### src/rtl/serial_pattern_detector.sv
// -----------------------------------------------------------------------------
// serial_pattern_detector
//
// Purpose:
//   Samples a serial bit stream (the Q output of the upstream gated D-latch)
//   on every rising CLK edge where E is high. It searches that stream for a
//   fixed PAT_LEN-bit PATTERN. The first bit received is compared against the
//   PATTERN MSB. Each completed pattern produces a one-cycle MATCH pulse and
//   advances a saturating match counter.
//
// Parameters:
//   PAT_LEN  - pattern length in bits (2..16)
//   PATTERN  - pattern to detect, MSB is the oldest bit
//   OVERLAP  - 1: history kept after a match (overlapping matches)
//              0: history and fill discarded on every match
//   CNT_W    - width of the match counter
//
// Ports:
//   CLK    in   rising-edge clock
//   RST_N  in   asynchronous active-low reset
//   E      in   sample enable, one bit accepted per CLK edge with E=1
//   D      in   serial data bit
//   CLR    in   synchronous clear of history, counter and flags (beats E)
//   MATCH  out  registered one-cycle pulse, pattern completed on last edge
//   COUNT  out  matches since reset/CLR, saturating at 2^CNT_W-1
//   SAT    out  high while COUNT sits at its maximum
//   FILL   out  number of valid history bits (0..PAT_LEN), for debug
//
// All outputs are driven straight from flops. There is no combinational
// path from any input to any output.
// -----------------------------------------------------------------------------
module serial_pattern_detector #(
    parameter int unsigned        PAT_LEN = 4,
    parameter logic [PAT_LEN-1:0] PATTERN = 4'b1011,
    parameter bit                 OVERLAP = 1'b1,
    parameter int unsigned        CNT_W   = 8,
    localparam int unsigned       FILL_W  = $clog2(PAT_LEN + 1)
) (
    input  logic              CLK,
    input  logic              RST_N,
    input  logic              E,
    input  logic              D,
    input  logic              CLR,
    output logic              MATCH,
    output logic [CNT_W-1:0]  COUNT,
    output logic              SAT,
    output logic [FILL_W-1:0] FILL
);

    localparam logic [FILL_W-1:0] FILL_FULL = FILL_W'(PAT_LEN);
    localparam logic [CNT_W-1:0]  CNT_MAX   = {CNT_W{1'b1}};

    logic [PAT_LEN-1:0] history_q, history_d;
    logic [FILL_W-1:0]  fill_q, fill_d;
    logic [CNT_W-1:0]   count_q, count_d;
    logic               sat_q, sat_d;
    logic               match_q, match_d;

    // Candidate values for an accepted bit
    logic [PAT_LEN-1:0] history_shift;
    logic [FILL_W-1:0]  fill_inc;
    logic               hit;

    always_comb begin
        // Shift form keeps every history bit in use; the MSB simply falls off.
        history_shift = (history_q << 1) | {{(PAT_LEN-1){1'b0}}, D};
        fill_inc      = (fill_q == FILL_FULL) ? fill_q : fill_q + FILL_W'(1);

        // FILL gates the compare so reset zeros can never fake a match,
        // which matters when PATTERN itself is all zeros.
        hit = (fill_inc == FILL_FULL) && (history_shift == PATTERN);

        history_d = history_q;
        fill_d    = fill_q;
        count_d   = count_q;
        match_d   = 1'b0;

        if (CLR) begin
            history_d = '0;
            fill_d    = '0;
            count_d   = '0;
        end else if (E) begin
            history_d = history_shift;
            fill_d    = fill_inc;
            if (hit) begin
                match_d = 1'b1;
                if (count_q != CNT_MAX) begin
                    count_d = count_q + CNT_W'(1);
                end
                if (!OVERLAP) begin
                    history_d = '0;
                    fill_d    = '0;
                end
            end
        end

        // SAT mirrors the next counter value, so it rises on the same edge
        // COUNT reaches its maximum and falls only through CLR or reset.
        sat_d = (count_d == CNT_MAX);
    end

    always_ff @(posedge CLK or negedge RST_N) begin
        if (!RST_N) begin
            history_q <= '0;
            fill_q    <= '0;
            count_q   <= '0;
            sat_q     <= 1'b0;
            match_q   <= 1'b0;
        end else begin
            history_q <= history_d;
            fill_q    <= fill_d;
            count_q   <= count_d;
            sat_q     <= sat_d;
            match_q   <= match_d;
        end
    end

    assign MATCH = match_q;
    assign COUNT = count_q;
    assign SAT   = sat_q;
    assign FILL  = fill_q;

endmodule

### config.mk
export PLATFORM = ihp-sg13g2
export DESIGN_NAME = serial_pattern_detector
export DESIGN_NICKNAME = d
export VERILOG_FILES = /design/src/rtl/serial_pattern_detector.sv
export SDC_FILE = /design/constraint.sdc
export NUM_CORES = 1
export LEC_CHECK = 0
export BUFFER_PORTS_ARGS = -buffer_cell sg13g2_buf_1
export CAP_MARGIN = 20
export CORE_AREA = 24 24 87 90
export CTS_CLUSTER_DIAMETER = 40
export CTS_CLUSTER_SIZE = 7
export DETAILED_ROUTE_END_ITERATION = 16
export DIE_AREA = 0 0 111 114
export GPL_TIMING_DRIVEN = 0
export HOLD_SLACK_MARGIN = 0.05
export PLACE_DENSITY = 0.7
export SLEW_MARGIN = 10
export SYNTH_ARGS = -nofsm -noshare
export SYNTH_HDL_FRONTEND = slang
export SYNTH_SLANG_ARGS = --single-unit
### constraint.sdc
create_clock -name CLK -period 1.4 [get_ports CLK]
set_input_delay 0.07 -clock CLK [delete_from_list [all_inputs] [get_ports CLK]]
set_output_delay 0.07 -clock CLK [all_outputs]
set_load 0.1 [all_outputs]
== Yosys cells after proc, flatten, opt, wreduce, memory -nomap -nowiden ==
Cells that the tools add are included.

* Reductions and logical operators: 2
* Equal/unequal tests: 5
* Add/sub/neg operators: 2
* Mux-type cells: 12
* Bitwise gates (word level): 1

{| class="wikitable"
|+ Operator list
! kind !! number
|-
| 8-bit 2-to-1 mux || 4
|-
| 3-bit 2-to-1 mux || 5
|-
| 8-bit by 1-bit adder with 8-bit output (second input constant) || 1
|-
| 8-bit equality test (second input constant) || 1
|-
| 8-bit inequality test (second input constant) || 1
|-
| 3-bit equality test (second input constant) || 2
|-
| 4-bit equality test (second input constant) || 1
|-
| 4-bit by 1-bit OR with 4-bit output || 1
|-
| 3-bit by 1-bit adder with 3-bit output (second input constant) || 1
|-
| 1-bit 2-to-1 mux || 3
|-
| 2-bit nonzero test || 1
|-
| 1-bit logical AND || 1
|}

* Logic and storage cells: 27
* Output and inout port bits: 13
* Register bits after elaboration: 16
* Bits of input ports: 5

== Logic depth before layout (Yosys ltp) ==
Gate-level depths: netlist of the first run.

* Depth after elaboration: 8
* Mapped depth: 6
* Mapped depth without buffers: 6

== Worst setup path before layout of the first run ==
Ideal clock, no wire load.

* Path kind: flip-flop to flip-flop
* Start point: register count_q[1], in the netlist COUNT[1]
* End point: register sat_q, in the netlist SAT
* Path buffers: 0
* Period minus slack after synthesis: 1.578 ns
* Data required time: 1.262 ns
* Setup time: 0.138 ns
* Path slack: -0.178 ns
* Data arrival time: 1.441 ns
* Cell stages (with the launch flop): 7
* Cells stage by stage: dfrbpq_1 nand3_1 nor3_1 nand2_1 and4_1 or4_1 nor4_2

* Word-level cells in the longest chain between the ends: 6
* Elaborated cells between the ends (all ways): 7
* Those cells by class: add/sub (1); eq/ne (2); mux (4)

{| class="wikitable"
|+ RTL lines
! element !! RTL line !! text
|-
| from (decl) || 55 || <nowiki>logic [CNT_W-1:0] count_q, count_d;</nowiki>
|-
| from (signal assigned) || 112 || <nowiki>count_q <= count_d;</nowiki>
|-
| 8-bit by 1-bit adder with 8-bit output or 8-bit inequality test (tied branches) || 88, 87 ||
|-
| 8-bit 2-to-1 mux || 87 || <nowiki>if (count_q != CNT_MAX) begin</nowiki>
|-
| 8-bit 2-to-1 mux || 85 || <nowiki>if (hit) begin</nowiki>
|-
| 8-bit 2-to-1 mux (*) || 82 || <nowiki>end else if (E) begin</nowiki>
|-
| 8-bit 2-to-1 mux (*) || 78 || <nowiki>if (CLR) begin</nowiki>
|-
| 8-bit equality test (*) || 99 || <nowiki>sat_d = (count_d == CNT_MAX);</nowiki>
|-
| net sat_d || 56 || <nowiki>logic sat_q, sat_d;</nowiki>
|-
| to (signal assigned) || 113 || <nowiki>sat_q <= sat_d;</nowiki>
|-
| to (decl) || 56 ||
|}

Mark *: on every way through the listed nets, which the timed path passes. The rest lies on a longest branch.
A chain may end at the register's enable or synchronous reset.

== Worst setup path in the final report of the first run ==
* Start point: register history_q[2]
* End point: register sat_q, in the netlist SAT

* Word-level cells in the longest chain between the ends: 7

{| class="wikitable"
|+ RTL lines
! element !! RTL line !! text
|-
| from (decl) || 53 || <nowiki>logic [PAT_LEN-1:0] history_q, history_d;</nowiki>
|-
| from (signal assigned) || 110 || <nowiki>history_q <= history_d;</nowiki>
|-
| 4-bit by 1-bit OR with 4-bit output || 66 || <nowiki>history_shift = (history_q << 1) | {{(PAT_LEN-1){1'b0}}, D};</nowiki>
|-
| 4-bit equality test || 71 || <nowiki>hit = (fill_inc == FILL_FULL) && (history_shift == PATTERN);</nowiki>
|-
| 1-bit logical AND || 71 ||
|-
| 8-bit 2-to-1 mux || 85 ||
|-
| 8-bit 2-to-1 mux || 82 ||
|-
| 8-bit 2-to-1 mux || 78 ||
|-
| 8-bit equality test || 99 ||
|-
| net sat_d || 56 ||
|}

The timed path passes the listed nets, and every way through them passes these cells.

==> results of run 1 <==
==> cell usage in the layout, fill, tap and decap left out, types with 2 or more instances in the layout <==
cell type  count
inv_1          6
nand3_1        4
nand2b_1       6
nand2_1        7
xor2_1         2
and2_1         2
nor2_1         6
buf_1         28
nand4_1        2
a221oi_1       3
buf_2          5
or4_1          2
nor3_1         4
nand3b_1       2
dfrbpq_1       8
nor3_2         2
a21oi_1        9
dfrbpq_2       8
and4_1         2
==> kinds of logic after synthesis <==
group	synth area share (%)
buffers and inverters	3.09
and+or+nand+nor	29.0
muxes	2.49
AOI/OAI and AO/OA	11.3
xor gates and xnor gates	2.85
DFF	51.3
==> registers in the layout (all words and copies together), names as in the netlist <==
| name | flops |
|---|---|
| MATCH | 1 |
| history_q | 3 |
| SAT | 1 |
| FILL | 3 |
| COUNT | 8 |
==> metal layers <==
metal	GRT usage, %	share of wire, %	vias to the layer above
Metal5	0	0	-
Metal4	0	0.92	0
Metal3	4.80	41	11
Metal2	9.29	58	328
Metal1	-	-	395
==> final timing paths <==
check / endpoint / slack [ns]
setup / recovery: SAT$_DFF_PN0_ / 0.10
hold / removal: history_q[0]$_DFFE_PN0P_ / 0.10
setup reg to reg: SAT$_DFF_PN0_ / 0.10
hold reg to reg: history_q[2]$_DFFE_PN0P_ / 0.31
max in group asynchronous: COUNT[0]$_DFF_PN0_ / 1.05
min in group asynchronous: COUNT[6]$_DFF_PN0_ / 0.32
==> synth_stat cells (2+ instances only) <==
cell type,instances,area (um2)
inv_1,6,32.7
buf_1,2,14.5
and4_1,2,29.0
a221oi_1,3,43.5
xor2_1,2,29.0
nand2_1,8,58.1
a21oi_1,9,81.6
nor3_1,5,45.4
or4_1,2,29.0
dfrbpq_1,16,784
nor2_1,6,43.5
nand4_1,2,21.8
and2_1,2,18.1
nand2b_1,6,54.4
nand3b_1,2,25.4
nand3_1,4,36.3
==> tightest hold or removal path: cells and delay by family <==
family	cells	cell delay, ns
buffers and inverters	1	0.09
and+or+nand+nor	1	0.05
AOI/OAI and AO/OA	1	0.05
==> what timing repair did <==
action	in CTS	in global routing
gates resized for setup	0	2
endpoints found under the setup margin	0	1
setup buffers	0	3
==> area by class of cell <==
type / count / share of cell area [%]
plain buffers: 2 / 0.812
clock buffers: 7 / 3.35
inverters: 6 / 1.83
multi-input cells: 66 / 39.6
flip-flops and latches: 16 / 44.7
repair buffers: 24 / 9.75
==> power by group through the flow <==
stage	clock network [mW]	registers, mW	logic (mW)
detailed placement	0	0.640	0.0488
CTS	0.189	0.631	0.0489
floorplan	0	0.654	0.0156
global placement	0	0.640	0.0453
global route	0.208	0.631	0.0525
finish	0.185	0.632	0.0483
==> qor.yml, run 1 <==
outcome:
  status: "complete, no violations"
drt:
  wl_per_cell_um: 24.3
  drtIter0Drc: 67
  wl_um: 2940
  wl_metal2_um: 1700
  metal4_length_um: 27
  first_pass_iters: 3
  vias: 734
  via_per_inst: 6.07
  drcViolationCount: 0
  drtAntennaViolNets: 0
  wl_metal3_um: 1210
floorplanning:
  tapCellCount: 0
  die-height_um: 114
  start_util_pct: 40.2
  core_um2: 3800
  fp.dieW_um: 111
  top_level_ports: 18
  std_cell_rows: 16
  die_area_um2: 12700
power_and_ir_drop:
  p_seq_share_pct: 73.0
  ir_drop_mv: 2.60
  power_density_nw_per_um2: 484
  switching_share_pct: 16.0
  power_uw: 865
  p_clk_share_pct: 21.4
  power.switching_uw: 138
  comb_power_share_pct: 5.6
  p_leak_nw: 131
  p_int_uw: 726
place:
  dp_hpwl_um: 2260
  pre_cts_ws_ns: 0.0886
  numPortBuffers: 17
  dp.cells: 111
  gp_congestion: 0.500
  place_area_um2: 1690
logic_synthesis:
  ys_types: 29
  syn_inst: 90
  synth_nets: 95
  ys.warnings.count: 1
  syn_area_per_cell_um2: 17.0
  synth_ff_type: "dfrbpq_1"
  seq_area_frac_synth_pct: 51.3
  synth_seq_cells: 16
  syn_area_um2: 1530
critical_path:
  critPathSlowestCell: "or4_1"
  path_cells: "nor2b_2 > nand4_1 > nor2_1 > a21oi_1 > or4_1 > nor4_2"
  cp.buffers_inverters: 0
  cp-start-kind: "register"
  r2r_start: "history_q[2]$_DFFE_PN0P_"
  critPathMaxFanout: 3
  startpoint: "history_q[2]$_DFFE_PN0P_"
  critPathCaptureType: "register"
  crit_family: "simple AND/OR/NAND/NOR gates"
  setup.worst_path.class: "register to register"
  slowest_delay_ns: 0.23
  cp.depth: 6
  arrival_ns: 1.35
  crit_required_ns: 1.45
  ff2ff_path_depth: 6
layout:
  area_growth_pct: 17.0
  multi_input_area_um2: 708
  drive_gt1_share_pct: 16.5
  postLayoutCellArea_um2: 1790
  nFillCells: 235
  antennaDiodeCount: 0
  final-seq-area_um2: 798
  final_net_count: 126
  utilization_pct: 47.0
  final_cells: 121
hold_path:
  worstHoldPathType: "input pin to register"
  holdCritStartpoint: "D"
  min_delay_path_depth: 3
global_route:
  grt_max_degree: 9
  antenna_found_initial: 0
  grt_first_pass_wirelength_um: 4490
  grt_pass1_vias: 729
  grt_usage_pct: 3.37
  grt-ovfl-total: 0
timing:
  max_slew.worst_pin.slew_ns: 0.428
  finalClockSkew_ns: 0.00686
  fin_hold_ws_ns: 0.102
  grt_setup_unrepaired: "false"
  setup_violations: 0
  min_period_ns: 1.30
  timing.final.ws_setup_ns: 0.100
  maxSlewHeadroom_pct: 82.9
  clock.fmax_ghz: 0.769
  slew_violations: 0
  tns_ns: 0
  fanout_violations: 0
  finalHoldViolations: 0
  finalCritPeriodShare_pct: 92.8
clocking:
  ctsHoldBuffers: 0
  h-tree-depth: 2
  cts.sink_count: 16
  clkLatencyLatePin_ns: 0.19
  cts_buffers: 5
  clockRootBuffer: "buf_2"
  clockBufferDepth: 2
  cts_tree: "built"
  path_clk_slew_ns: 0.05
job:
  cap_violations: 0
No activity file was read; power rests on OpenSTA's default activity.
==> inputs of run 2 (changes only) <==
--- a/config.mk
+++ b/config.mk
@@ -15,6 +15,7 @@
 export GPL_TIMING_DRIVEN = 0
 export HOLD_SLACK_MARGIN = 0.05
 export PLACE_DENSITY = 0.7
+export REMOVE_ABC_BUFFERS = 1
 export SLEW_MARGIN = 10
 export SYNTH_ARGS = -nofsm -noshare
 export SYNTH_HDL_FRONTEND = slang
==> run 2 against run 1 <==
Effect of this change: critical path depth is the same; final cell count grew 0.83%; non-clock buffer count grew 3; setup slack lost 0.012 ns; sequential power is essentially flat.
==> qor.yml, run 2 (same netlist as run 1, synthesis figures left out) <==
floorplanning:
  die-height_um: 114
  std_cell_rows: 16
  start_util_pct: 40.2
  fp.dieW_um: 111
  die_area_um2: 12700
  core_um2: 3800
  top_level_ports: 18
  tapCellCount: 0
drt:
  drcViolationCount: 0
  via_per_inst: 6.02
  drtIter0Drc: 58
  wl_um: 3010
  vias: 735
  drtAntennaViolNets: 0
  wl_per_cell_um: 24.7
  first_pass_iters: 4
critical_path:
  critPathCaptureType: "register"
  reg2reg_slack_ns: 0.09
  critPathMaxFanout: 8
  cp-start-kind: "register"
  cp.depth: 6
  arrival_ns: 1.36
  ff2ff_path_depth: 6
  setup.worst_path.class: "register to register"
  crit_required_ns: 1.45
  critPathSlowestCell: "dfrbpq_1"
  crit_family: "simple AND/OR/NAND/NOR gates"
  path_cells: "nand3_1 > nor3_2 > nand2_2 > and4_1 > or4_1 > nor4_2"
  cp.buffers_inverters: 0
  slowest_delay_ns: 0.27
power_and_ir_drop:
  p_int_uw: 708
  switching_share_pct: 16.2
  comb_power_share_pct: 5.8
  p_leak_nw: 132
  power_density_nw_per_um2: 473
  p_clk_share_pct: 19.6
  p_seq_share_pct: 74.5
  ir_drop_mv: 3.75
  power.switching_uw: 137
timing:
  fanout_violations: 0
  clock.fmax_ghz: 0.762
  finalHoldViolations: 0
  grt_setup_unrepaired: "false"
  min_period_ns: 1.31
  tns_ns: 0
  finalClockSkew_ns: 0.00840
  setup_violations: 0
  finalCritPeriodShare_pct: 93.7
  max_slew.worst_pin.slew_ns: 0.428
  maxSlewHeadroom_pct: 82.9
  slew_violations: 0
clocking:
  clockRootBuffer: "buf_2"
  h-tree-depth: 2
  cts.sink_count: 16
  ctsHoldBuffers: 0
  clkLatencyLatePin_ns: 0.19
  clockBufferDepth: 2
  cts_tree: "built"
  cts_buffers: 5
  path_clk_slew_ns: 0.04
global_route:
  grt_max_degree: 9
  grt_first_pass_wirelength_um: 4830
  grt_usage_pct: 3.60
  antenna_found_initial: 0
  grt_pass1_vias: 754
  grt-ovfl-total: 0
place:
  dp_hpwl_um: 2330
  gp_congestion: 0.489
  numPortBuffers: 17
outcome:
  status: "complete, no violations"
layout:
  layout_common_cells: "buf_1, dfrbpq_1, a21oi_1"
  drive_gt1_share_pct: 11.5
  mostFrequentLayoutCell: "buf_1"
  utilization_pct: 46.9
  largest_reg_flops: 8
  antennaDiodeCount: 0
  area_growth_pct: 16.9
  final_net_count: 129
hold_path:
  worstHoldPathType: "input pin to asynchronous set/reset pin"
job:
  cap_violations: 0
[run 2: cell types whose count changed in the layout (fill, tap and decap cells not counted)]
cell / previous run / this run
buf_2: 5 / 6
dfrbpq_1: 8 / 16
nor2_2: 0 / 1
dfrbpq_2: 8 / 0
nor2_1: 6 / 5
[run 2: timing repair]
action / in CTS / in global routing
setup buffers: 0 / 6
gates resized for setup: 1 / 2
pin swaps: 1 / 3
cloned: 0 / 0
endpoints found under the setup margin: 1 / 1
[run 2: stage by stage]
stage                     std cells  setup slack, ns  power [mW]  hold WS (ns)  area, um2
after floorplan                  88           -0.178       0.665         0.123       1510
after global placement          105           0.0627       0.682         0.287       1640
after detailed placement        111           0.0130       0.688         0.296       1680
after CTS                       116           0.0345       0.849        0.0982       1730
after global routing            122          0.00750       0.878        0.0868       1790
final                           122           0.0880       0.845        0.0958       1790
[run 2: final cells by class]
cell class	count	area (um2)
fill	224	2020
sequential	16	784
inverter	6	32.7
clock buffer	5	45.4
multi-input combinational	66	711
timing repair buffer	29	212
[run 2: worst paths after layout]
check / start / endpoint
worst max-delay path: COUNT[1]$_DFF_PN0_ / SAT$_DFF_PN0_
worst min-delay path: RST_N / SAT$_DFF_PN0_
worst max register to register: COUNT[1]$_DFF_PN0_ / SAT$_DFF_PN0_
worst min register to register: history_q[2]$_DFFE_PN0P_ / history_q[2]$_DFFE_PN0P_
max in group asynchronous: RST_N / COUNT[2]$_DFF_PN0_
min in group CLK: D / history_q[0]$_DFFE_PN0P_
[run 2: routing by layer]
metal   wire length (um)  vias up  track usage [%]
Metal1                 -      399                -
Metal2              1700      328             9.95
Metal3              1280        8             5.12
Metal4                34        0                0
Metal5                 0        -                0
[run 2: power groups by stage]
stage / sequential [mW] / clock, mW / combinational, mW
2_1_floorplan: 0.652 / 0 / 0.0123
3_3_place_gp: 0.638 / 0 / 0.0440
3_5_place_dp: 0.638 / 0 / 0.0499
4_1_cts: 0.629 / 0.169 / 0.0500
5_1_grt: 0.628 / 0.196 / 0.0536
6_report: 0.630 / 0.166 / 0.0494
==> inputs of run 3 (changes only) <==
--- a/config.mk
+++ b/config.mk
@@ -14,6 +14,7 @@
 export DIE_AREA = 0 0 111 114
 export GPL_TIMING_DRIVEN = 0
 export HOLD_SLACK_MARGIN = 0.05
+export MAX_ROUTING_LAYER = Metal4
 export PLACE_DENSITY = 0.7
 export REMOVE_ABC_BUFFERS = 1
 export SLEW_MARGIN = 10
==> run 3 against run 2 <==
Effect of this change: die area unchanged; sequential power about the same; wire length is essentially flat; non-clock buffer count did not move; critical path depth is the same; total power about the same; via count rose by 0.54%; first-iteration DRC count up 5.2%; register-to-register slack about the same; sequential cell count stayed put; fmax barely moved; clock-buffer cell count unchanged; largest cell class unchanged; largest power group unchanged; highest routed layer unchanged.
==> qor.yml, run 3 (same netlist as run 1, synthesis figures left out) <==
timing:
  grt_setup_unrepaired: "false"
  fin_hold_ws_ns: 0.0960
  clock.fmax_ghz: 0.763
  setup_violations: 0
  maxSlewHeadroom_pct: 82.9
  finalCritPeriodShare_pct: 93.7
  finalHoldViolations: 0
  finalClockSkew_ns: 0.00781
  fanout_violations: 0
  max_slew.worst_pin.slew_ns: 0.428
  slew_violations: 0
  min_period_ns: 1.31
  tns_ns: 0
drt:
  via_per_inst: 6.06
  metal4_length_um: 31
  drtAntennaViolNets: 0
  wl_per_cell_um: 24.7
  wl_metal3_um: 1250
  first_pass_iters: 4
  wl_um: 3010
  vias: 739
  wl_metal2_um: 1730
  drcViolationCount: 0
  drtIter0Drc: 61
job:
  cap_violations: 0
layout:
  postLayoutCellArea_um2: 1790
  largest_reg_flops: 8
  area_growth_pct: 16.9
  final_net_count: 129
  final_cells: 122
  layout_common_cells: "buf_1, dfrbpq_1, a21oi_1"
  mostFrequentLayoutCell: "buf_1"
  drive_gt1_share_pct: 11.5
  antennaDiodeCount: 0
global_route:
  metal2_usage_pct: 10.1
  grt_first_pass_wirelength_um: 4860
  use_metal4_pct: 0
  antenna_found_initial: 0
  grt-ovfl-total: 0
  grt_usage_pct: 5.05
  grt_pass1_vias: 752
  grt_max_degree: 9
  grt.busiest_layer: "Metal2"
  use_metal3_pct: 5.09
place:
  dp_hpwl_um: 2330
  place_area_um2: 1680
  dp.cells: 111
  numPortBuffers: 17
  gp_congestion: 0.602
clocking:
  cts_buffers: 5
  cts.sink_count: 16
  clockBufferDepth: 2
  path_clk_slew_ns: 0.04
  clockRootBuffer: "buf_2"
  h-tree-depth: 2
  cts_tree: "built"
  clkLatencyLatePin_ns: 0.19
critical_path:
  critPathCaptureType: "register"
  crit_path_end: "SAT$_DFF_PN0_"
  reg2reg_slack_ns: 0.09
  arrival_ns: 1.36
  crit_required_ns: 1.45
  setup.worst_path.class: "register to register"
  cp-start-kind: "register"
  reg2reg_to: "SAT$_DFF_PN0_"
  r2r_start: "COUNT[1]$_DFF_PN0_"
  startpoint: "COUNT[1]$_DFF_PN0_"
  ff2ff_path_depth: 6
  critPathMaxFanout: 8
hold_path:
  worstHoldPathType: "input pin to asynchronous set/reset pin"
floorplanning:
  top_level_ports: 18
  std_cell_rows: 16
  die-height_um: 114
  core_um2: 3800
  tapCellCount: 0
  fp.dieW_um: 111
  die_area_um2: 12700
  start_util_pct: 40.2
power_and_ir_drop:
  p_leak_nw: 132
  ir_drop_mv: 3.75
  power_density_nw_per_um2: 473
outcome:
  status: "complete, no violations"
-- run 3: cell counts in the layout (fill, tap and decap cells not counted) --
Identical to the previous run, type by type.
-- run 3: critical path: stages, from the launching register on --
cell and delay (ns):
dfrbpq_1 0.27, nand3_1 0.21, nor3_2 0.16, nand2_2 0.11, and4_1 0.13, or4_1 0.17
nor4_2 0.13
-- run 3: through the flow --
stage | utilization [%] | worst slack, ns | power [mW]
2_1_floorplan | - | -0.178 | 0.665
3_3_place_gp | 43.0 | 0.0627 | 0.682
3_5_place_dp | 44.2 | 0.0130 | 0.688
4_1_cts | 45.5 | 0.0345 | 0.849
5_1_grt | 46.9 | 0.00750 | 0.878
6_report | 46.9 | 0.0889 | 0.845
-- run 3: final cells by class --
type,count,area [um2]
sequential,16,784
fill,224,2020
clock buffer,5,45.4
timing repair buffer,29,212
multi-input combinational,66,711
inverter,6,32.7
-- run 3: worst min path at each step --
stage	cells past startpoint	to	slack, ns
finish	1	SAT$_DFF_PN0_	0.1
global route	1	SAT$_DFF_PN0_	0.09
CTS	3	history_q[0]$_DFFE_PN0P_	0.1
detailed placement	1	SAT$_DFF_PN0_	0.30
global placement	3	history_q[0]$_DFFE_PN0P_	0.29
floorplan	1	FILL[0]$_DFFE_PN0P_	0.12
-- run 3: repair_timing --
item	CTS	global route
endpoints found under the setup margin	1	1
hold buffers	0	0
setup buffers	0	6
endpoints found under the hold margin	0	0
resized for setup	1	2
pin swaps	1	3
-- run 3: layer usage --
| metal | share of wire (%) | vias up |
|---|---|---|
| Metal4 | 1.0 | 0 |
| Metal3 | 41 | 12 |
| Metal2 | 58 | 329 |
| Metal5 | 0 | - |
| Metal1 | - | 398 |
-- run 3: power breakdown --
part / switching (mW) / internal (mW)
sequential: 0.00580 / 0.624
clock: 0.0955 / 0.0704
combinational: 0.0355 / 0.0140
total: 0.137 / 0.708
